$ cat config.mk
export PLATFORM = ihp-sg13g2
export DESIGN_NAME = order_sink
export DESIGN_NICKNAME = d
export VERILOG_FILES = /design/src/rtl/us_pkg.sv /design/src/rtl/order_sink_cap_fifo.sv /design/src/rtl/order_sink.sv
export SDC_FILE = /design/constraint.sdc
export NUM_CORES = 1
export LEC_CHECK = 0
export ABC_AREA = 1
export BUFFER_PORTS_ARGS = -buffer_cell sg13g2_buf_2
export CAP_MARGIN = 40
export CORE_MARGIN = 17
export CORE_UTILIZATION = 30
export CTS_CLUSTER_SIZE = 7
export DETAILED_ROUTE_END_ITERATION = 7
export GPL_ROUTABILITY_DRIVEN = 0
export PLACE_DENSITY = 0.42
export SLEW_MARGIN = 20
export SYNTH_ARGS = -nofsm -noshare
export SYNTH_HDL_FRONTEND = slang
export SYNTH_SLANG_ARGS = --single-unit
export TNS_END_PERCENT = 10
$ cat constraint.sdc
create_clock -name clk -period 1.8 [get_ports clk]
set_clock_uncertainty 0.1 [all_clocks]
set_input_delay 0.27 -clock clk [delete_from_list [all_inputs] [get_ports clk]]
set_output_delay 0.27 -clock clk [all_outputs]
set_load 0.01 [all_outputs]
$ cat src/rtl/us_pkg.sv
// Shared definitions for the receive unit and its PS-side order sink:
// sample width, order length, request limit and the issue FSM encoding.
package us_pkg;

    localparam int FIFO_DATA   = 25;
    localparam int ORDER_IMGS  = 50;
    localparam int MAX_PENDING = 7;

    typedef enum logic [1:0] {
        ST_IDLE  = 2'd0,
        ST_ISSUE = 2'd1,
        ST_HOLD  = 2'd2
    } issue_state_t;

endpackage

$ cat src/rtl/order_sink_cap_fifo.sv
// Single-clock capture FIFO with registered read. A write while full is
// still accepted when a read happens in the same cycle, because the head
// slot is freed on that edge.
module cap_fifo #(
    parameter int FIFO_DATA = 25,
    parameter int DEPTH     = 64,
    parameter int AW        = $clog2(DEPTH)
) (
    input  logic                 clk,
    input  logic                 rst_n,
    input  logic                 wr_en,
    input  logic [FIFO_DATA-1:0] wr_data,
    input  logic                 rd_en,
    output logic [FIFO_DATA-1:0] rd_data,
    output logic                 rd_valid,
    output logic                 full,
    output logic                 empty,
    output logic [AW:0]          count
);

    logic [FIFO_DATA-1:0] mem [DEPTH];
    logic [AW-1:0]        wr_ptr;
    logic [AW-1:0]        rd_ptr;
    logic                 push;
    logic                 pop;

    assign full  = (count == (AW+1)'(DEPTH));
    assign empty = (count == '0);
    assign pop   = rd_en && !empty;
    assign push  = wr_en && (!full || rd_en);

    // Sample storage; contents are don't-care until written
    always_ff @(posedge clk) begin
        if (push) begin
            mem[wr_ptr] <= wr_data;
        end
    end

    // Pointers and occupancy
    always_ff @(posedge clk or negedge rst_n) begin
        if (!rst_n) begin
            wr_ptr <= '0;
            rd_ptr <= '0;
            count  <= '0;
        end else begin
            if (push) begin
                wr_ptr <= wr_ptr + 1'b1;
            end
            if (pop) begin
                rd_ptr <= rd_ptr + 1'b1;
            end
            case ({push, pop})
                2'b10:   count <= count + 1'b1;
                2'b01:   count <= count - 1'b1;
                default: count <= count;
            endcase
        end
    end

    // Registered read port; rd_data holds when nothing is popped
    always_ff @(posedge clk or negedge rst_n) begin
        if (!rst_n) begin
            rd_valid <= 1'b0;
            rd_data  <= '0;
        end else begin
            rd_valid <= pop;
            if (pop) begin
                rd_data <= mem[rd_ptr];
            end
        end
    end

endmodule

$ cat src/rtl/order_sink.sv
// PS-side order sink: turns PS requests into spaced order_come pulses,
// captures streamed samples into a FIFO for the PS, counts complete
// orders and flags dropped requests or samples in a sticky error.
module order_sink
    import us_pkg::*;
#(
    parameter int FIFO_DATA  = us_pkg::FIFO_DATA,
    parameter int ORDER_IMGS = us_pkg::ORDER_IMGS,
    parameter int DEPTH      = 64,
    parameter int AW         = $clog2(DEPTH)
) (
    input  logic                 clk,
    input  logic                 rst_n,
    input  logic                 req_order,
    input  logic                 order_full,
    input  logic                 no_order,
    input  logic                 sending,
    input  logic [FIFO_DATA-1:0] axi_in,
    output logic                 order_come,
    input  logic                 rd_en,
    output logic [FIFO_DATA-1:0] rd_data,
    output logic                 rd_valid,
    output logic [AW:0]          fifo_count,
    output logic [2:0]           pending,
    output logic [7:0]           orders_done,
    output logic                 ord_err,
    input  logic                 err_clr
);

    issue_state_t state;
    issue_state_t state_nxt;
    logic         issue;
    logic         req_drop;
    logic         req_take;
    logic         fifo_full;
    logic         fifo_empty;
    logic         sample_drop;
    logic [5:0]   cap_cnt;

    // no_order is status for the PS only; fifo emptiness is implied by count
    logic unused_status;
    assign unused_status = ^{no_order, fifo_empty};

    assign issue       = (state == ST_ISSUE);
    assign req_drop    = req_order && (pending == 3'(MAX_PENDING)) && !issue;
    assign req_take    = req_order && !req_drop;
    assign sample_drop = sending && fifo_full && !rd_en;

    // Outstanding request counter; an issue in the same cycle makes room
    always_ff @(posedge clk or negedge rst_n) begin
        if (!rst_n) begin
            pending <= '0;
        end else begin
            case ({req_take, issue})
                2'b10:   pending <= pending + 1'b1;
                2'b01:   pending <= pending - 1'b1;
                default: pending <= pending;
            endcase
        end
    end

    // Issue FSM state register
    always_ff @(posedge clk or negedge rst_n) begin
        if (!rst_n) begin
            state <= ST_IDLE;
        end else begin
            state <= state_nxt;
        end
    end

    // Issue FSM next state; HOLD covers the lag before order_full reacts
    always_comb begin
        state_nxt = state;
        unique case (state)
            ST_IDLE:  if ((pending != '0) && !order_full) state_nxt = ST_ISSUE;
            ST_ISSUE: state_nxt = ST_HOLD;
            ST_HOLD:  state_nxt = ST_IDLE;
            default:  state_nxt = ST_IDLE;
        endcase
    end

    // Issue FSM outputs
    always_comb begin
        order_come = 1'b0;
        if (state == ST_ISSUE) begin
            order_come = 1'b1;
        end
    end

    // Capture position within the current order; dropped samples still count
    always_ff @(posedge clk or negedge rst_n) begin
        if (!rst_n) begin
            cap_cnt     <= '0;
            orders_done <= '0;
        end else if (sending) begin
            if (cap_cnt == 6'(ORDER_IMGS - 1)) begin
                cap_cnt     <= '0;
                orders_done <= orders_done + 1'b1;
            end else begin
                cap_cnt <= cap_cnt + 1'b1;
            end
        end
    end

    // Sticky error; a new fault wins over a simultaneous clear
    always_ff @(posedge clk or negedge rst_n) begin
        if (!rst_n) begin
            ord_err <= 1'b0;
        end else if (req_drop || sample_drop) begin
            ord_err <= 1'b1;
        end else if (err_clr) begin
            ord_err <= 1'b0;
        end
    end

    cap_fifo #(
        .FIFO_DATA (FIFO_DATA),
        .DEPTH     (DEPTH),
        .AW        (AW)
    ) u_cap_fifo (
        .clk      (clk),
        .rst_n    (rst_n),
        .wr_en    (sending),
        .wr_data  (axi_in),
        .rd_en    (rd_en),
        .rd_data  (rd_data),
        .rd_valid (rd_valid),
        .full     (fifo_full),
        .empty    (fifo_empty),
        .count    (fifo_count)
    );

endmodule

$ cat ihp-sg13g2_excerpts/config.mk
# Excerpt of ihp-sg13g2/config.mk
# The design's config.mk overrides what is set with ?=.
export DONT_USE_CELLS += \
sg13g2_lgcp_1 \
sg13g2_sighold \
sg13g2_slgcp_1 \
sg13g2_dfrbp_2
export IO_PLACER_V ?= Metal2
export IO_PLACER_H ?= Metal3
export MIN_ROUTING_LAYER    ?= Metal2
export MAX_ROUTING_LAYER    ?= Metal5
$ cat ihp-sg13g2_excerpts/tech.lef
# Excerpt of ihp-sg13g2/lef/sg13g2_tech.lef
LAYER Metal1
  TYPE ROUTING ;
  DIRECTION HORIZONTAL ;
  PITCH 0.42 ;
  WIDTH 0.16 ;
END Metal1
LAYER Metal2
  TYPE ROUTING ;
  DIRECTION VERTICAL ;
  PITCH 0.48 ;
  WIDTH 0.20 ;
END Metal2
LAYER Metal3
  TYPE ROUTING ;
  DIRECTION HORIZONTAL ;
  PITCH 0.42 ;
  WIDTH 0.20 ;
END Metal3
LAYER Metal4
  TYPE ROUTING ;
  DIRECTION VERTICAL ;
  PITCH 0.48 ;
  WIDTH 0.20 ;
END Metal4
LAYER Metal5
  TYPE ROUTING ;
  DIRECTION HORIZONTAL ;
  PITCH 0.42 ;
  WIDTH 0.20 ;
END Metal5
# Excerpt of ihp-sg13g2/lef/sg13g2_stdcell.lef
SITE CoreSite
  CLASS CORE ;
  SIZE 0.48 BY 3.78 ;
END CoreSite
$ cat ihp-sg13g2_excerpts/setRC.tcl
# Excerpt of ihp-sg13g2/setRC.tcl
# kohm/um and pF/um, for estimates until the routed wires are extracted.
set_layer_rc -layer Metal2 -resistance 2.53519E-03 -capacitance 1.69121E-04
set_layer_rc -layer Metal3 -resistance 1.54329E-03 -capacitance 1.82832E-04
set_layer_rc -layer Metal4 -resistance 6.31424E-04 -capacitance 1.66454E-04
set_layer_rc -layer Metal5 -resistance 6.84051E-04 -capacitance 8.57431E-05
set_wire_rc -signal -resistance 2.07259E-03 -capacitance 1.73072E-04
set_wire_rc -clock -resistance 2.48603E-03 -capacitance 1.44812E-04
$ cat ihp-sg13g2_excerpts/cells.lib
/* Excerpt of the cell library that the flow read, with its values unchanged. It holds, for a
   selection of cell families, the type with the most instances after synthesis of the first run. It
   also covers part of the worst setup path after layout of the first run. Some of that path's arcs
   have their delay table, in full. Where several tables fit an arc's edges, the slowest sets its
   delay; tables that set no delay on this path are left out. Everything else is left out. */
/* ihp-sg13g2/lib/sg13g2_stdcell_typ_1p20V_25C.lib */
library (sg13g2_stdcell_typ_1p20V_25C) {
  delay_model : table_lookup;
  capacitive_load_unit (1,pf);
  leakage_power_unit : "1pW";
  time_unit : "1ns";
  voltage_unit : "1V";
  input_threshold_pct_fall : 50;
  input_threshold_pct_rise : 50;
  nom_temperature : 25;
  nom_voltage : 1.2;
  output_threshold_pct_fall : 50;
  output_threshold_pct_rise : 50;
  slew_lower_threshold_pct_fall : 20;
  slew_lower_threshold_pct_rise : 20;
  slew_upper_threshold_pct_fall : 80;
  slew_upper_threshold_pct_rise : 80;
  operating_conditions (sg13g2_stdcell_typ_1p20V_25C) {
    process : 1;
    temperature : 25;
    voltage : 1.2;
  }
  lu_table_template (TIMING_DELAY_7x7ds1) {
    variable_1 : input_net_transition;
    variable_2 : total_output_net_capacitance;
  }
  cell (sg13g2_a21oi_1) {
    area : 9.072;
    cell_leakage_power : 114.477;
    pin (Y) {
      direction : "output";
      function : "!((A1*A2)+B1)";
      max_capacitance : 0.3;
    }
    pin (A1) {
      direction : "input";
      capacitance : 0.00301392;
      rise_capacitance : 0.00298592;
      fall_capacitance : 0.00304192;
    }
    pin (A2) {
      direction : "input";
      capacitance : 0.00304949;
      rise_capacitance : 0.00309582;
      fall_capacitance : 0.00300316;
    }
    pin (B1) {
      direction : "input";
      capacitance : 0.00287829;
      rise_capacitance : 0.0029488;
      fall_capacitance : 0.00280779;
    }
  }
  cell (sg13g2_a22oi_1) {
    area : 10.8486;
    pin (Y) {
      direction : "output";
      function : "!((A1*A2)+(B1*B2))";
      max_capacitance : 0.3;
      timing () {
        related_pin : "B2";
        timing_sense : negative_unate;
        timing_type : combinational;
        when : "(A1 * !A2)";
        cell_rise (TIMING_DELAY_7x7ds1) {
          index_1 ("0.0186, 0.0966, 0.174, 0.3294, 0.6408, 1.263, 2.5074");
          index_2 ("0.001, 0.0234, 0.039, 0.0648, 0.108, 0.18, 0.3");
          values ( \
            "0.0488768, 0.181292, 0.271338, 0.41983, 0.66821, 1.08206, 1.77091", \
            "0.0767183, 0.216653, 0.307048, 0.455959, 0.704842, 1.11851, 1.80894", \
            "0.0944001, 0.250369, 0.341671, 0.49049, 0.739276, 1.15394, 1.84245", \
            "0.118289, 0.310258, 0.410019, 0.563008, 0.81227, 1.22599, 1.91567", \
            "0.150558, 0.4019, 0.523683, 0.69707, 0.958837, 1.37604, 2.06512", \
            "0.191179, 0.527392, 0.684325, 0.902302, 1.20882, 1.66016, 2.35871", \
            "0.240286, 0.68933, 0.902984, 1.18863, 1.58235, 2.12844, 2.91052" \
          );
        }
      }
    }
    pin (A1) {
      direction : "input";
      capacitance : 0.00310361;
      rise_capacitance : 0.00308057;
      fall_capacitance : 0.00312665;
    }
    pin (A2) {
      direction : "input";
      capacitance : 0.00309569;
      rise_capacitance : 0.00314706;
      fall_capacitance : 0.00304433;
    }
    pin (B1) {
      direction : "input";
      capacitance : 0.00303787;
      rise_capacitance : 0.00317505;
      fall_capacitance : 0.0029007;
    }
    pin (B2) {
      direction : "input";
      capacitance : 0.00301539;
      rise_capacitance : 0.00307879;
      fall_capacitance : 0.002952;
    }
  }
  cell (sg13g2_buf_2) {
    area : 9.072;
    cell_leakage_power : 181.545;
    pin (X) {
      direction : "output";
      function : "A";
      max_capacitance : 0.6;
    }
    pin (A) {
      direction : "input";
      capacitance : 0.00261926;
      rise_capacitance : 0.002663;
      fall_capacitance : 0.00257552;
    }
  }
  cell (sg13g2_dfrbpq_1) {
    area : 48.9888;
    cell_leakage_power : 510.516;
    pin (Q) {
      direction : "output";
      function : "IQ";
      max_capacitance : 0.3;
    }
    pin (CLK) {
      direction : "input";
      capacitance : 0.00276968;
      rise_capacitance : 0.00296935;
      fall_capacitance : 0.00253673;
    }
    pin (D) {
      direction : "input";
      capacitance : 0.00141962;
      rise_capacitance : 0.00140953;
      fall_capacitance : 0.00142972;
    }
    pin (RESET_B) {
      direction : "input";
      capacitance : 0.00508666;
      rise_capacitance : 0.00509659;
      fall_capacitance : 0.00507838;
    }
    ff (IQ,IQN) {
      clear : "RESET_B'";
      clocked_on : "CLK";
      next_state : "D";
    }
  }
  cell (sg13g2_nand2_1) {
    area : 7.2576;
    cell_leakage_power : 81.2456;
    pin (Y) {
      direction : "output";
      function : "!(A*B)";
      max_capacitance : 0.3;
    }
    pin (A) {
      direction : "input";
      capacitance : 0.00288593;
      rise_capacitance : 0.00292764;
      fall_capacitance : 0.00284422;
    }
    pin (B) {
      direction : "input";
      capacitance : 0.00297812;
      rise_capacitance : 0.00309603;
      fall_capacitance : 0.0028602;
    }
  }
  cell (sg13g2_nor2_2) {
    area : 10.8864;
    pin (Y) {
      direction : "output";
      function : "!(A+B)";
      max_capacitance : 0.3;
      timing () {
        related_pin : "B";
        timing_sense : negative_unate;
        timing_type : combinational;
        cell_rise (TIMING_DELAY_7x7ds1) {
          index_1 ("0.0186, 0.0966, 0.174, 0.3294, 0.6408, 1.263, 2.5074");
          index_2 ("0.001, 0.0234, 0.039, 0.0648, 0.108, 0.18, 0.3");
          values ( \
            "0.0310609, 0.0993172, 0.144975, 0.219761, 0.344584, 0.552478, 0.899323", \
            "0.0515849, 0.133242, 0.179925, 0.255235, 0.380412, 0.588677, 0.935714", \
            "0.062146, 0.161613, 0.212425, 0.289809, 0.415365, 0.623506, 0.970105", \
            "0.0767924, 0.204997, 0.266687, 0.354271, 0.486423, 0.696637, 1.04305", \
            "0.0960221, 0.26652, 0.346924, 0.456857, 0.612191, 0.839146, 1.19266", \
            "0.121341, 0.34647, 0.454533, 0.599503, 0.797765, 1.07213, 1.46405", \
            "0.153764, 0.45101, 0.594452, 0.790402, 1.05603, 1.41106, 1.90204" \
          );
        }
      }
    }
    pin (A) {
      direction : "input";
      capacitance : 0.00580332;
      rise_capacitance : 0.0057576;
      fall_capacitance : 0.00584904;
    }
    pin (B) {
      direction : "input";
      capacitance : 0.00560432;
      rise_capacitance : 0.00575112;
      fall_capacitance : 0.00545751;
    }
  }
  cell (sg13g2_o21ai_1) {
    area : 9.072;
    cell_leakage_power : 126.64;
    pin (Y) {
      direction : "output";
      function : "!((A1+A2)*B1)";
      max_capacitance : 0.3;
    }
    pin (A1) {
      direction : "input";
      capacitance : 0.00337155;
      rise_capacitance : 0.00346418;
      fall_capacitance : 0.00327892;
    }
    pin (A2) {
      direction : "input";
      capacitance : 0.0033406;
      rise_capacitance : 0.00352754;
      fall_capacitance : 0.00315366;
    }
    pin (B1) {
      direction : "input";
      capacitance : 0.00320963;
      rise_capacitance : 0.00329962;
      fall_capacitance : 0.00311964;
    }
  }
}
# ---- After elaboration in Yosys (flattened, before gate mapping)
# Memories as Yosys holds them, arrays and structs flattened. A register that Yosys moved wholly into a read port is not among the register bits.
# Index checks and enable logic that the tools add are counted.
dict set report totals {
  ff_bits 40
  ram_bits 1600
  latch_bits 0
  rom_bits 0
  wordCells 61
  out_inout_bits 46
  in_bits 33
  mem_count 1
}
# name words width read_ports rd_ports_with_merged_regs wr line_no
set memory_table {}
lappend memory_table {u_cap_fifo.mem 64 25 1 1 1 order_sink_cap_fifo.sv:21} ;# logic [FIFO_DATA-1:0] mem [DEPTH];
dict set report classes {
  mux 10
  multipliers 0
  n_div 0
  order_cmp 0
  n_eq_ne 9
  bitwise_logic 0
  n_reduce_logical 24
  add_sub_neg 8
  n_shift 0
}
# op n
set ops {}
lappend ops {{$add 6x1->6 const B} 3}
lappend ops {{$pmux 7 s2} 1}
lappend ops {{$add 8x1->8 const B} 1}
lappend ops {{$logic_and 1x1->1} 8}
lappend ops {{$add 7x1->7 const B} 1}
lappend ops {{$eq 7x7->1 const B} 1}
lappend ops {{$logic_not 1->1} 7}
lappend ops {{$logic_not 7->1} 1}
lappend ops {{$sub 7x1->7 const B} 1}
lappend ops {{$eq 2x1->1 const B} 3}
lappend ops {{$eq 6x6->1 const B} 1}
lappend ops {{$mux 6} 1}
lappend ops {{$pmux 3 s2} 1}
lappend ops {{$reduce_bool 2->1} 3}
lappend ops {{$mux 1} 5}
lappend ops {{$eq 2x2->1 const B} 2}
lappend ops {{$pmux 2 s2} 1}
lappend ops {{$add 3x1->3 const B} 1}
lappend ops {{$eq 3x3->1 const B} 1}
lappend ops {{$reduce_bool 3->1} 1}
lappend ops {{$sub 3x1->3 const B} 1}
lappend ops {{$logic_not 2->1} 1}
lappend ops {{$logic_or 1x1->1} 2}
lappend ops {{$mux 2} 1}
lappend ops {{other kinds (2)} 2}

# ---- Depth between registers and ports, before layout
# Gate-level depths: netlist of the first run.
dict set report depth {
  depth_word 7
  ltp_mapped 19
  ltp_nobuf 16
}

# ---- Cells and area by module
# A second synthesis of the first run with hierarchy kept.
dict set report unflattened {
  cells_unflattened 8711
  hier_area_um2 155380.4
}
# module n_inst area_each_um2 seq_area_each_um2 cells_each
set by_module_without_submodules {}
lappend by_module_without_submodules {cap_fifo 1 153774.6 80586.6 8625}
lappend by_module_without_submodules {order_sink 1 1605.7 979.8 86}

# ---- Least setup slack after synthesis of the first run
# OpenSTA, ideal clock, no wires.
dict set report synth_timing {
  path_type {reg-to-reg}
  startpoint {register u_cap_fifo.count[3]}
  endpoint {register u_cap_fifo.count[6]}
  stages_incl_launch_ff 18
  setup_time_ns 0.118
  slack_ns 0.295
  path_buffers 3
  arrival_ns 1.286
  synth_period_minus_slack_ns 1.505
  required_ns 1.582
  path_cell_list {dfrbpq_1 > buf_16 > inv_8 > nand2_2 > nor2_2 > nand2_2 > nand2_2 > buf_8 > nand2_2 > buf_8 > xnor2_1 > nor2b_2 > nand2_2 > nand2_2 > nor2_2 > a21oi_2 > nand3_1 > nand2_2}
}
dict set report synth_via {
  elab_chain_len 6
  word_cells_on_any_way 13
  cone_classes {add/sub (2); eq/ne (3); mux (1); reduce/logical (7)}
}
# element line_no
set synth_rtl {}
lappend synth_rtl {{start: declaration} order_sink_cap_fifo.sv:18} ;# output logic [AW:0] count
lappend synth_rtl {{start signal: assignment} order_sink_cap_fifo.sv:53} ;# 2'b10: count <= count + 1'b1;
lappend synth_rtl {{start signal: assignment} order_sink_cap_fifo.sv:54} ;# 2'b01: count <= count - 1'b1;
lappend synth_rtl {{start signal: assignment} order_sink_cap_fifo.sv:55} ;# default: count <= count;
lappend synth_rtl {{$eq 7x7->1} order_sink_cap_fifo.sv:27} ;# assign full = (count == (AW+1)'(DEPTH));
lappend synth_rtl {{$logic_not 1->1} order_sink_cap_fifo.sv:30} ;# assign push = wr_en && (!full || rd_en);
lappend synth_rtl {{$logic_or 1x1->1} order_sink_cap_fifo.sv:30}
lappend synth_rtl {{$logic_and 1x1->1} order_sink_cap_fifo.sv:30}
lappend synth_rtl {{$eq 2x1->1 / $eq 2x2->1 (equally long branches)} order_sink_cap_fifo.sv:52} ;# case ({push, pop})
lappend synth_rtl {{$pmux 7 s2 / $reduce_bool 2->1 (equally long branches)} -}
# Parallel ways exist; a longest one is shown, timed or not.
# A chain may end at the register's enable or synchronous reset.

# ---- Cells and area after synthesis of the first run, for the excerpt's cell types
# lib_cell n total_area_um2
set synth_cells_by_type {}
lappend synth_cells_by_type {nand2_1 1975 14333.8}
lappend synth_cells_by_type {o21ai_1 1705 15467.8}
lappend synth_cells_by_type {dfrbpq_1 1665 81566.4}
lappend synth_cells_by_type {buf_2 375 3402.0}
lappend synth_cells_by_type {a21oi_1 297 2694.4}
lappend synth_cells_by_type {a22oi_1 152 1649.0}
lappend synth_cells_by_type {nor2_2 11 119.8}
lappend synth_cells_by_type {{types not in the excerpt (28)} 2539 24741.2}
lappend synth_cells_by_type {{all cells} 8719 143974.2}

# ---- Worst setup path after layout of the first run, arc by arc
# Extracted parasitics: loads include the wires, and delays are computed at the effective capacitance, not at the whole load.
dict set report layout_launch {
  path_type {reg-to-reg}
  launch_clock_arrival_ns 0.4592
}
# lib_cell arc edge_in_out wire_delay_in_ns input_slew_ns fanout load_cap_pF arc_delay_ns
set layout_path_arcs {}
lappend layout_path_arcs {dfrbpq_2 {CLK to Q} {rise to fall} 0.0000 0.0249 2 0.0122 0.1850}
lappend layout_path_arcs {buf_8 {A to X} {fall to fall} 0.0000 0.0320 7 0.0653 0.0916}
lappend layout_path_arcs {nor2_2 {B to Y} {fall to rise} 0.0010 0.0389 2 0.0100 0.0653}
lappend layout_path_arcs {buf_2 {A to X} {rise to rise} 0.0001 0.0600 1 0.0100 0.0898}
lappend layout_path_arcs {buf_8 {A to X} {rise to rise} 0.0001 0.0330 2 0.0596 0.0846}
lappend layout_path_arcs {buf_16 {A to X} {rise to rise} 0.0030 0.0422 3 0.0626 0.0784}
lappend layout_path_arcs {buf_16 {A to X} {rise to rise} 0.0039 0.0299 2 0.0250 0.0661}
lappend layout_path_arcs {buf_8 {A to X} {rise to rise} 0.0005 0.0206 5 0.0273 0.0670}
lappend layout_path_arcs {a22oi_1 {A1 to Y} {rise to fall} 0.0004 0.0264 1 0.0040 0.0607}
lappend layout_path_arcs {nand3_1 {A to Y} {fall to rise} 0.0000 0.0547 1 0.0058 0.0520}
lappend layout_path_arcs {nand3_1 {B to Y} {rise to fall} 0.0001 0.0528 1 0.0116 0.1305}
lappend layout_path_arcs {nand3_1 {A to Y} {fall to rise} 0.0002 0.1256 1 0.0055 0.0722}
lappend layout_path_arcs {buf_4 {A to X} {rise to rise} 0.0000 0.0646 1 0.0402 0.1269}
lappend layout_path_arcs {nand3_1 {C to Y} {rise to fall} 0.0023 0.0561 1 0.0542 0.3893}
lappend layout_path_arcs {and2_1 {A to X} {fall to fall} 0.0035 0.4584 1 0.0099 0.1824}
lappend layout_path_arcs {a22oi_1 {B2 to Y} {fall to rise} 0.0002 0.0514 1 0.0034 0.0750}
dict set report layout_capture {
  arrival_ns 2.2912
  required_ns 2.0332
  slack_ns -0.2580
}

==> results of run 1 <==
## sequential cells by signal (all words and copies together), names as in the netlist
register             flops
u_cap_fifo.count         7
orders_done              8
ord_err                  1
state                    2
u_cap_fifo.rd_valid      1
cap_cnt                  6
u_cap_fifo.mem        1600
u_cap_fifo.wr_ptr        6
pending                  3
u_cap_fifo.rd_ptr        6
u_cap_fifo.rd_data      25
## repair_timing
| item | in CTS | in global routing |
|---|---|---|
| hold buffers | 17 | 0 |
| pin swaps | 87 | 134 |
| setup buffers | 33 | 38 |
| endpoints found under the setup margin | 589 | 662 |
| hold endpoints to repair | 47 | 0 |
| gates resized for setup | 229 | 240 |
## worst min path at each step
stage,from,to,slack [ns],cells after the start
6_report,axi_in[0],u_cap_fifo.mem[52][0],0.14,5
5_1_grt,axi_in[0],u_cap_fifo.mem[54][0],0.03,5
4_1_cts,axi_in[0],u_cap_fifo.mem[54][0],0.005,5
3_5_place_dp,state[1],state[1],0.16,1
3_3_place_gp,state[1],state[1],0.15,1
2_1_floorplan,state[1],state[1],0.14,1
## stage by stage
step | power (mW) | instance area (sq um) | hold slack (ns) | setup slack, ns
finish | 161 | 191000 | 0.143 | -0.258
global route | 169 | 191000 | 0.0268 | -0.360
CTS | 161 | 189000 | 0.00464 | -0.254
detailed placement | 118 | 172000 | 0.158 | -0.802
global placement | 118 | 172000 | 0.153 | -0.628
floorplan | 96.8 | 156000 | 0.139 | 0.295
## cell type report
class | instances | area [sq um]
inverters | 97 | 591
diodes | 3 | 16.3
clock inverters | 1 | 5.44
fillers | 29501 | 285000
flip-flops and latches | 1665 | 81600
clock buffers | 337 | 15300
repair buffers | 2000 | 29900
multi-input cells | 6044 | 52400
tie cells | 1600 | 11600
## Yosys cell counts, drive strengths merged
master,n,area [sq um]
a21o,13,165
a21oi,299,2720
a221oi,47,682
a22oi,152,1650
and2,25,227
and3,3,38.1
buf,912,9900
dfrbpq,1665,81600
inv,97,572
mux2,1,18.1
nand2,1989,14500
nand2b,694,6310
nand3,924,8380
nand3b,7,88.9
nor2,97,744
nor2b,27,256
nor3,35,318
nor4,2,32.7
o21ai,1705,15500
tiehi,1,7.26
xnor2,18,261
xor2,6,87.1
## worst max-delay path, cell delays in order, from the launching register on
cell	delay, ns
dfrbpq_2	0.18
buf_8	0.09
nor2_2	0.07
buf_2	0.09
buf_8	0.08
buf_16	0.08
buf_16	0.07
buf_8	0.07
a22oi_1	0.06
nand3_1	0.05
nand3_1	0.13
nand3_1	0.07
buf_4	0.13
nand3_1	0.39
and2_1	0.18
a22oi_1	0.08
## kinds of logic after synthesis
| group | Yosys count |
|---|---|
| and+or+nand+nor | 3803 |
| AOI/OAI and AO/OA | 2216 |
| DFF | 1665 |
| buffers and inverters | 1009 |
| xor gates and xnor gates | 24 |
| muxes | 1 |
| other | 1 |
## per-layer routing
metal | part of all wire | GRT usage | up-vias | wire [um]
Metal4 | 0.013 | 0.000384 | 2 | 5140
Metal3 | 0.48 | 0.171 | 695 | 193000
Metal2 | 0.50 | 0.210 | 31099 | 200000
Metal1 | - | - | 35128 | -
Metal5 | 0 | 0 | - | 0
## power groups by stage
stage	Clock, mW	Combinational, mW	Sequential [mW]
2_1_floorplan	0	24.5	72.3
3_3_place_gp	0	43.8	73.9
3_5_place_dp	0	44.0	74.1
4_1_cts	40.7	46.3	73.7
5_1_grt	42.2	52.4	74.7
6_report	40.3	47.4	73.7
==> results.md, run 1 <==
* Power per cell area at 844 mW/mm^2
* Nets@finish at 11760
* Later-pin clock latency in the skew report at 0.47 ns
* Largest net degree at the start of global routing at 17
* Xor/xnor share of the synthesized area at 0.00242
* Seq cells post-synth at 1665
* Sequential share of power at 0.456
* Arr. time, crit path at 2.29 ns
* Total CTS buffers at 319
* Final setup vio count at 25
* Total negative slack at -2.67 ns
* Worst Setup EP: u_cap_fifo.rd_data[14]
* Most common cell after layout, fill and taps aside: nand2_1
* Post-DP HPWL at 308 mm
* Synthesis-to-layout area growth at 32.9%
* Reg clk slew, reported paths at 0.02 ns
* Worst R2R Setup Slack at -0.26 ns
* Die H at 727 um
* First-pass GRT wire length at 567 mm
* Mux cell area share after synthesis at 0.000126
* Synth Instances at 8719
* Cell Area, Synth at 0.144 sq mm
* Register-to-Register Path Depth at 15
* Post-synthesis compound-gate area fraction at 0.144
* Minimum clock period at 2.06 ns
* Final core occ at 0.402
* Post-synthesis sequential area ratio at 0.567
* Worst endpoint required time at 2.03 ns
* Setup crit end kind: flip-flop
* Die width at 727 um
* Die footprint at 0.528 sq mm
* Avg WL per Cell at 33.9 um
* H-tree levels at 6
* Simple-Gate Fraction of Synth Area at 0.214
* Final Hold Viols at 0
* Failing checks: max-fanout violations, negative setup slack
* Most frequent cells in the layout: nand2_1 (1922), o21ai_1 (1705), dfrbpq_1 (1659), tiehi (1600), nand3_1 (924)
* DRT Pass-1 Iters at 8
* Final period utilization at 1.14
* Worst vdd ir at 35.7 mV
* Port-buffer cells at 77
* CP Max Fanout at 7
* Vias per cell at 5.70
* Worst R2R End: u_cap_fifo.rd_data[14]
* Max-cap viol count at 0
* Post-route setup slack at -0.258 ns
* Pins over their fanout limit at 1
* Sw Pwr at 43.5 mW
* Slew HR at 0.770
* Final WL at 398 mm
* Share of cells above drive strength 1 at 0.150
* Ys Warns at 1
* Vias in the first global route at 70147
* FMAX at 486 MHz
* RSZ-0062 raised after global routing: true
* Critical Path Start Type: flip-flop
* Clk root buf: buf_16
* Worst Tran Pin Value at 0.577 ns
* Internal at 118 mW
* Synth Area per Inst at 16.5 sq um
* Combinational share of power at 0.294
* Critical path class: reg -> reg
* Routed Antenna Nets at 0
* Gr usage total at 0.0945
* Reg2reg start: u_cap_fifo.rd_ptr[0]
* Status: complete, but fails checks
* CTS tree: done
* Row Count at 182
* Drc violations at 0
* Largest family of logic cells by synthesized area: simple AND/OR/NAND/NOR gates
* Initial core utilization at 0.302
* Final Max Tran Viols at 0
* Initial antenna violation count at 11
* Type of the worst min-delay path: in -> reg
* Post-synth cell types at 35
* Sw Share at 0.270
* Power share of the clock group at 0.250
* CP startpoint: u_cap_fifo.rd_ptr[0]
* 1st-iter DRT viols at 3015
* Maximum buffer depth of the clock tree at 4
* Clk sinks at 1665
* Leakage power at 19100 nW
* Via count at 66924
* Total grt overflow at 0
* Core Area at 0.476 sq mm
* Non-filler cells, final at 11747
* Tap cells at 0
* I/O pin count at 79
* Placed Cells at 11333
Note: power is estimated with default switching activity, not from simulation.
==> run 2, diff against run 1 <==
Settings changed: CORE_MARGIN 17 to 22, SYNTH_HIERARCHICAL set to 1.
==> run 2 against run 1 <==
The run still ends with max-fanout violations, negative setup slack unresolved. Synthesized cell count about the same. First-iteration DRC count decreased by 7.4%. Cell area increased by 1.5%. Non-clock buffer count decreased by 29. Synthesized area increased by 7.9%. Largest power group unchanged.
==> results.md, run 2 <==
* Status: complete, but fails checks (unchanged)
* Failing checks: max-fanout violations, negative setup slack (unchanged)
* Final Hold Viols at 0 (unchanged)
* Gr usage total at 0.0893 (was 0.0945)
* Setup crit end kind: flip-flop (unchanged)
* Number of flip-flops in the largest register at 1600 (unchanged)
* Pins over their fanout limit at 1 (unchanged)
* Maximum buffer depth of the clock tree at 4 (unchanged)
* Worst R2R End: u_cap_fifo/rd_data[10] (was u_cap_fifo.rd_data[14])
* Nets@finish at 11722 (was 11760)
* Critical Path Start Type: flip-flop (unchanged)
* Reg clk slew, reported paths at 0.02 ns (about the same)
* Most common cell after layout, fill and taps aside: o21ai_1 (was nand2_1)
* Worst Hold Path Cells at 4 (was 5)
* Type of the worst min-delay path: in -> reg (unchanged)
* Final period utilization at 1.17 (was 1.14)
* Die H at 764 um (was 727 um)
* RSZ-0062 raised after global routing: true (unchanged)
* Synth Area per Inst at 17.8 sq um (was 16.5 sq um)
* CP startpoint: u_cap_fifo/rd_ptr[0] (was u_cap_fifo.rd_ptr[0])
* Max-cap viol count at 0 (unchanged)
* Vias per cell at 5.77 (was 5.70)
* Worst hold slack at 0.0950 ns (was 0.143 ns)
* Pwr Total at 163 mW (was 161 mW)
* DRT Pass-1 Iters at 5 (was 8)
* Synth Instances at 8711 (was 8719)
* Port-buffer cells at 77 (unchanged)
* CTS tree: done (unchanged)
* Worst endpoint required time at 2.03 ns (about the same)
* Commonest cells in the netlist: o21ai_1 (1748), dfrbpq_1 (1665), nand2_1 (1045) (was nand2_1 (1975), o21ai_1 (1705), dfrbpq_1 (1665))
* Synth area leaders: dfrbpq_1 (52%), o21ai_1 (10%), nand2_2 (6.8%) (was dfrbpq_1 (57%), o21ai_1 (11%), nand2_1 (10%))
* Tap cells at 0 (unchanged)
* Power per cell area at 841 mW/mm^2 (was 844 mW/mm^2)
* Total CTS buffers at 311 (was 319)
* Ys flop type: dfrbpq_1 (unchanged)
* Fillers at 32502 (was 29501)
* Most frequent cells in the layout: o21ai_1 (1748), dfrbpq_1 (1664), tiehi (1600), nand2_1 (1019), nand2_2 (994) (was nand2_1 (1922), o21ai_1 (1705), dfrbpq_1 (1659), tiehi (1600), nand3_1 (924))
* Most frequent cell after synthesis: o21ai_1 (was nand2_1)
* Register-to-Register Path Depth at 15 (unchanged)
* Crit-path cells: buf_2 > nor2_2 > buf_8 > buf_16 > buf_8 > buf_4 > a21oi_2 > nand3_1 > nand3_1 > nand3_1 > nand3_1 > buf_4 > o21ai_1 > nand2_1 > nand2_1 (was buf_8 > nor2_2 > buf_2 > buf_8 > buf_16 > buf_16 > buf_8 > a22oi_1 > nand3_1 > nand3_1 > nand3_1 > buf_4 > nand3_1 > and2_1 > a22oi_1)
* Die width at 764 um (was 727 um)
* Clk root buf: buf_16 (unchanged)
* Synth top area share at 0.525 (was 0.567)
* Routed Antenna Nets at 0 (unchanged)
* 1st-iter DRT viols at 2792 (was 3015)
* Clk sinks at 1665 (unchanged)
* First-pass GRT wire length at 589 mm (was 567 mm)
* Largest net degree at the start of global routing at 9 (was 17)
* Reg2reg start: u_cap_fifo/rd_ptr[0] (was u_cap_fifo.rd_ptr[0])
* Share of cells above drive strength 1 at 0.233 (was 0.150)
* Final WL at 418 mm (was 398 mm)
* Post-DP HPWL at 320 mm (was 308 mm)
* Crit-path slowest cell: nand3_1 (unchanged)
* Final setup vio count at 25 (unchanged)
* Worst Setup EP: u_cap_fifo/rd_data[10] (was u_cap_fifo.rd_data[14])
* Leakage power at 21500 nW (was 19100 nW)
* Die footprint at 0.583 sq mm (was 0.528 sq mm)
* Worst vdd ir at 34.3 mV (was 35.7 mV)
* Row Count at 190 (was 182)
* Worst Tran Pin Value at 0.523 ns (was 0.577 ns)
* Biggest register: u_cap_fifo/mem (was u_cap_fifo.mem)
* Total grt overflow at 0 (unchanged)
* Core Area at 0.517 sq mm (was 0.476 sq mm)
* Avg WL per Cell at 35.6 um (was 33.9 um)
* Largest regs: u_cap_fifo/mem (1600), u_cap_fifo/rd_data (25), orders_done (8) (was u_cap_fifo.mem (1600), u_cap_fifo.rd_data (25), orders_done (8))
* Slew HR at 0.791 (was 0.770)
* Post-synth cell types at 34 (was 35)
* Cell Area, Synth at 0.155 sq mm (was 0.144 sq mm)
* Initial core utilization at 0.301 (was 0.302)
* Final Max Tran Viols at 0 (unchanged)
* Total negative slack at -4.32 ns (was -2.67 ns)
* Synthesis-to-layout area growth at 25.0% (was 32.9%)
* Minimum clock period at 2.10 ns (was 2.06 ns)
* Arr. time, crit path at 2.33 ns (was 2.29 ns)
* FMAX at 475 MHz (was 486 MHz)
* Later-pin clock latency in the skew report at 0.44 ns (was 0.47 ns)
* Post-synth top area cell: dfrbpq_1 (unchanged)
* Post-route setup slack at -0.304 ns (was -0.258 ns)
* I/O pin count at 79 (unchanged)
* H-tree levels at 6 (unchanged)
* Worst R2R Setup Slack at -0.30 ns (was -0.26 ns)
* Most frequent CP cell: nand3_1 (unchanged)
* CP Max Fanout at 8 (was 7)
* Critical path class: reg -> reg (unchanged)
* Slowest cell delay on critical path at 0.41 ns (was 0.39 ns)
* Seq cells post-synth at 1665 (unchanged)
* Via count at 67602 (was 66924)
* Initial antenna violation count at 12 (was 11)
* Post-synthesis sequential area ratio at 0.525 (was 0.567)
* Ys Warns at 4 (was 1)
* Drc violations at 0 (unchanged)
* Vias in the first global route at 70424 (was 70147)
[run 2: cell count changes after synthesis, sizes merged, moves of 14 or more]
cell / change
a21oi: +48
a22oi: -24
and2: -14
nand2: +24
nand2b: -29
nand3: -93
o21ai: +43
[run 2: worst max-delay path: cells and delay by family, from the launching register on]
family	cells	cell delay, ns
buf+inv	6	0.68
simple gates	7	0.87
flops	1	0.22
compound gates	2	0.10
[run 2: timing repair]
item,in CTS,in global routing
cloned,0,0
hold endpoints to repair,61,0
pin swaps,34,124
setup buffers,17,48
gates resized for setup,101,353
hold buffers,21,0
endpoints found under the setup margin,39,543
[run 2: worst min path at each step]
stage,from,to,slack (ns)
final,axi_in[23],u_cap_fifo/mem[0][23],0.1
after global routing,order_full,state[0],0.02
after CTS,axi_in[23],u_cap_fifo/mem[0][23],0.0003
after detailed placement,state[1],state[0],0.15
after global placement,state[1],state[0],0.14
after floorplan,state[1],state[0],0.13
[run 2: cells by family after synthesis]
| kind of cell | Yosys count | share of synthesized area |
|---|---|---|
| AOI/OAI and AO/OA | 2290 | 0.137 |
| xor gates and xnor gates | 26 | 0.00243 |
| buffers and inverters | 995 | 0.118 |
| DFF | 1665 | 0.525 |
| other | 1 | 0.0000467 |
| and+or+nand+nor | 3734 | 0.217 |
[run 2: cell type report]
type | instances | area, sq um | share of cell area
flip-flops and latches | 1665 | 81600 | 0.420
multi-input cells | 6050 | 55800 | 0.287
repair buffers | 1971 | 29800 | 0.153
clock buffers | 329 | 14900 | 0.0768
tie cells | 1600 | 11600 | 0.0598
inverters | 90 | 535 | 0.00275
diodes | 7 | 38.1 | 0.000196
clock inverters | 1 | 5.44 | 0.0000280
[run 2: layer usage]
layer | vias to the layer above | global-route usage | wire length [um]
Metal5 | - | 0 | 67
Metal4 | 7 | 0.000368 | 6770
Metal3 | 827 | 0.158 | 200000
Metal2 | 31718 | 0.202 | 211000
Metal1 | 35050 | - | -
[run 2: power breakdown]
part           switching [mW]  internal, mW
combinational            26.7          22.4
sequential               5.51          69.1
clock                    13.0          26.6
total                    45.3           118
[run 2: per-stage QoR]
stage,utilization,setup slack [ns],area (sq um),instances
after floorplan,-,0.379,167000,10310
after global placement,0.338,-0.763,175000,11297
after detailed placement,0.338,-0.981,175000,11306
after CTS,0.369,-0.351,191000,11670
after global routing,0.376,-0.494,194000,11706
final,0.376,-0.304,194000,11713
==> run 3, diff against run 2 <==
Settings changed: CORE_ASPECT_RATIO set to 1.25.
==> run 3 against run 2 <==
The flow still finishes with violations (max-fanout violations, negative setup slack). Critical path depth shrank 1. Via count grew 0.74%. Register-to-register slack gained 0.07 ns. Global-route usage grew 0.13 points. Cell area is essentially flat. Largest cell class unchanged. Highest routed layer unchanged.
==> results.md, run 3 (synthesized netlist as in run 2, its figures left out) <==
* Status: complete, but fails checks (unchanged)
* Failing checks: max-fanout violations, negative setup slack (unchanged)
* Drc violations at 0 (unchanged)
* Core Area at 0.515 sq mm (was 0.517 sq mm)
* Die width at 688 um (was 764 um)
* Worst Hold Path EP: u_cap_fifo/mem[33][17] (was u_cap_fifo/mem[0][23])
* Largest regs: u_cap_fifo/mem (1600), u_cap_fifo/rd_data (25), orders_done (8) (unchanged)
* Share of cells above drive strength 1 at 0.239 (was 0.233)
* Port-buffer cells at 77 (unchanged)
* Gr usage total at 0.0906 (was 0.0893)
* Clk root buf: buf_16 (unchanged)
* CP startpoint: u_cap_fifo/rd_ptr[0] (unchanged)
* Largest net degree at the start of global routing at 9 (unchanged)
* Register-to-Register Path Depth at 14 (was 15)
* Most frequent cells in the layout: o21ai_1 (1748), dfrbpq_1 (1659), tiehi (1600), nand2_1 (1017), nand2_2 (996) (was o21ai_1 (1748), dfrbpq_1 (1664), tiehi (1600), nand2_1 (1019), nand2_2 (994))
* Total CTS buffers at 311 (unchanged)
* FMAX at 492 MHz (was 475 MHz)
* Post-route setup slack at -0.234 ns (was -0.304 ns)
* Metal2 wire length at 222 mm (was 211 mm)
* Leakage power at 21400 nW (was 21500 nW)
* I/O pin count at 79 (unchanged)
* Worst vdd ir at 25.6 mV (was 34.3 mV)
* Initial antenna violation count at 15 (was 12)
* Critical path class: reg -> reg (unchanged)
* CP Max Fanout at 8 (unchanged)
* First-pass GRT wire length at 592 mm (was 589 mm)
* Synthesis-to-layout area growth at 25.1% (was 25.0%)
* Worst hold slack at 0.146 ns (was 0.0950 ns)
* Worst Hold Path Cells at 4 (unchanged)
* 1st-iter DRT viols at 3439 (was 2792)
* Initial core utilization at 0.301 (about the same)
* Most common cell after layout, fill and taps aside: o21ai_1 (unchanged)
* Slew HR at 0.748 (was 0.791)
* Placed Cells at 11339 (was 11306)
* Minimum clock period at 2.03 ns (was 2.10 ns)
* DRT Pass-1 Iters at 5 (unchanged)
* Critical Path Start Type: flip-flop (unchanged)
* Worst endpoint required time at 2.04 ns (was 2.03 ns)
* Final setup vio count at 25 (unchanged)
* Routed Antenna Nets at 0 (unchanged)
* Final period utilization at 1.13 (was 1.17)
* Worst Tran Pin Value at 0.632 ns (was 0.523 ns)
* Die footprint at 0.584 sq mm (was 0.583 sq mm)
* Max-cap viol count at 0 (unchanged)
* CTS tree: done (unchanged)
* Setup crit end kind: flip-flop (unchanged)
* Nets@finish at 11756 (was 11722)
* Reg clk slew, reported paths at 0.02 ns (about the same)
* Post-DP HPWL at 327 mm (was 320 mm)
* Power per cell area at 844 mW/mm^2 (was 841 mW/mm^2)
* Vias per cell at 5.79 (was 5.77)
* Non-filler cells, final at 11755 (was 11713)
* H-tree levels at 6 (unchanged)
* Final WL at 423 mm (was 418 mm)
* Die H at 849 um (was 764 um)
* Metal4 WL at 8.38 mm (was 6.77 mm)
* Final Hold Viols at 0 (unchanged)
* Final Max Tran Viols at 0 (unchanged)
* RSZ-0062 raised after global routing: true (unchanged)
* Tap cells at 0 (unchanged)
* Arr. time, crit path at 2.28 ns (was 2.33 ns)
* Worst R2R End: u_cap_fifo/rd_data[23] (was u_cap_fifo/rd_data[10])
* Type of the worst min-delay path: in -> reg (unchanged)
* Worst R2R Setup Slack at -0.23 ns (was -0.30 ns)
* Hold_sp: axi_in[17] (was axi_in[23])
* Vias in the first global route at 70349 (was 70424)
* Metal3 routed WL at 192 mm (was 200 mm)
* Biggest register: u_cap_fifo/mem (unchanged)
* Avg WL per Cell at 36.0 um (was 35.6 um)
* Via count at 68105 (was 67602)
* Row Count at 212 (was 190)
* Pins over their fanout limit at 2 (was 1)
* Reg2reg start: u_cap_fifo/rd_ptr[0] (unchanged)
* Number of flip-flops in the largest register at 1600 (unchanged)
* Maximum buffer depth of the clock tree at 4 (unchanged)
* Later-pin clock latency in the skew report at 0.45 ns (was 0.44 ns)
* Total grt overflow at 0 (unchanged)
* Clk sinks at 1665 (unchanged)
[run 3: cell types whose count changed in the layout (fill, tap and decap cells not counted), sizes merged]
cell       previous run  this run
buf                2279      2313
antennanp             7        15
[run 3: per-layer routing]
layer	vias up	GRT usage	share of wire
Metal1	35127	-	-
Metal2	32012	0.216	0.53
Metal3	958	0.151	0.45
Metal4	8	0.00111	0.020
Metal5	-	0	0.00022
[run 3: repair_timing]
item,4_1_cts,5_1_grt
hold endpoints to repair,80,0
setup buffers,17,55
pin swaps,63,125
endpoints found under the setup margin,241,694
resized for setup,200,296
hold buffers,21,0
[run 3: worst max-delay path, cell delays in order, from the launching register on]
cell and delay, ns:
dfrbpq_2 0.20, buf_16 0.09, buf_2 0.09, buf_16 0.09
buf_8 0.09, buf_8 0.09, buf_8 0.08, nand2b_1 0.06
nand3_1 0.06, nand3_1 0.08, nand3_1 0.11, nand3_1 0.37
nand3_1 0.16, a21oi_1 0.10, a21o_1 0.12
[run 3: where the power goes]
part	switching, mW	total [mW]	internal (mW)
Combinational	27.0	49.7	22.7
Clock	13.1	39.7	26.6
Sequential	5.52	74.7	69.1
[run 3: per-stage QoR]
stage | worst slack [ns] | TNS (ns) | cell area, sq um | util | total power, mW
2_1_floorplan | 0.379 | 0 | 167000 | - | 100
3_3_place_gp | -0.478 | -10.75 | 175000 | 0.339 | 122
3_5_place_dp | -0.635 | -14.06 | 175000 | 0.339 | 122
4_1_cts | -0.332 | -6.83 | 192000 | 0.372 | 163
5_1_grt | -0.389 | -18.43 | 194000 | 0.377 | 172
6_report | -0.234 | -3.56 | 194000 | 0.377 | 164
[run 3: final cells by class]
class / instances / area (sq um)
tie cells: 1600 / 11600
inverters: 90 / 575
multi-input cells: 6050 / 55900
flip-flops and latches: 1665 / 81600
fillers: 32341 / 321000
clock inverters: 1 / 5.44
diodes: 15 / 81.6
repair buffers: 2005 / 29800
clock buffers: 329 / 14900
[run 3: how the worst max path moves through the flow]
stage | cells past startpoint | slack [ns] | end
after floorplan | 15 | 0.38 | u_cap_fifo/rd_data[0]
after global placement | 15 | -0.48 | u_cap_fifo/rd_data[15]
after detailed placement | 16 | -0.64 | u_cap_fifo/rd_data[3]
after CTS | 13 | -0.33 | u_cap_fifo/rd_data[3]
after global routing | 19 | -0.39 | u_cap_fifo/rd_data[4]
final | 14 | -0.23 | u_cap_fifo/rd_data[23]
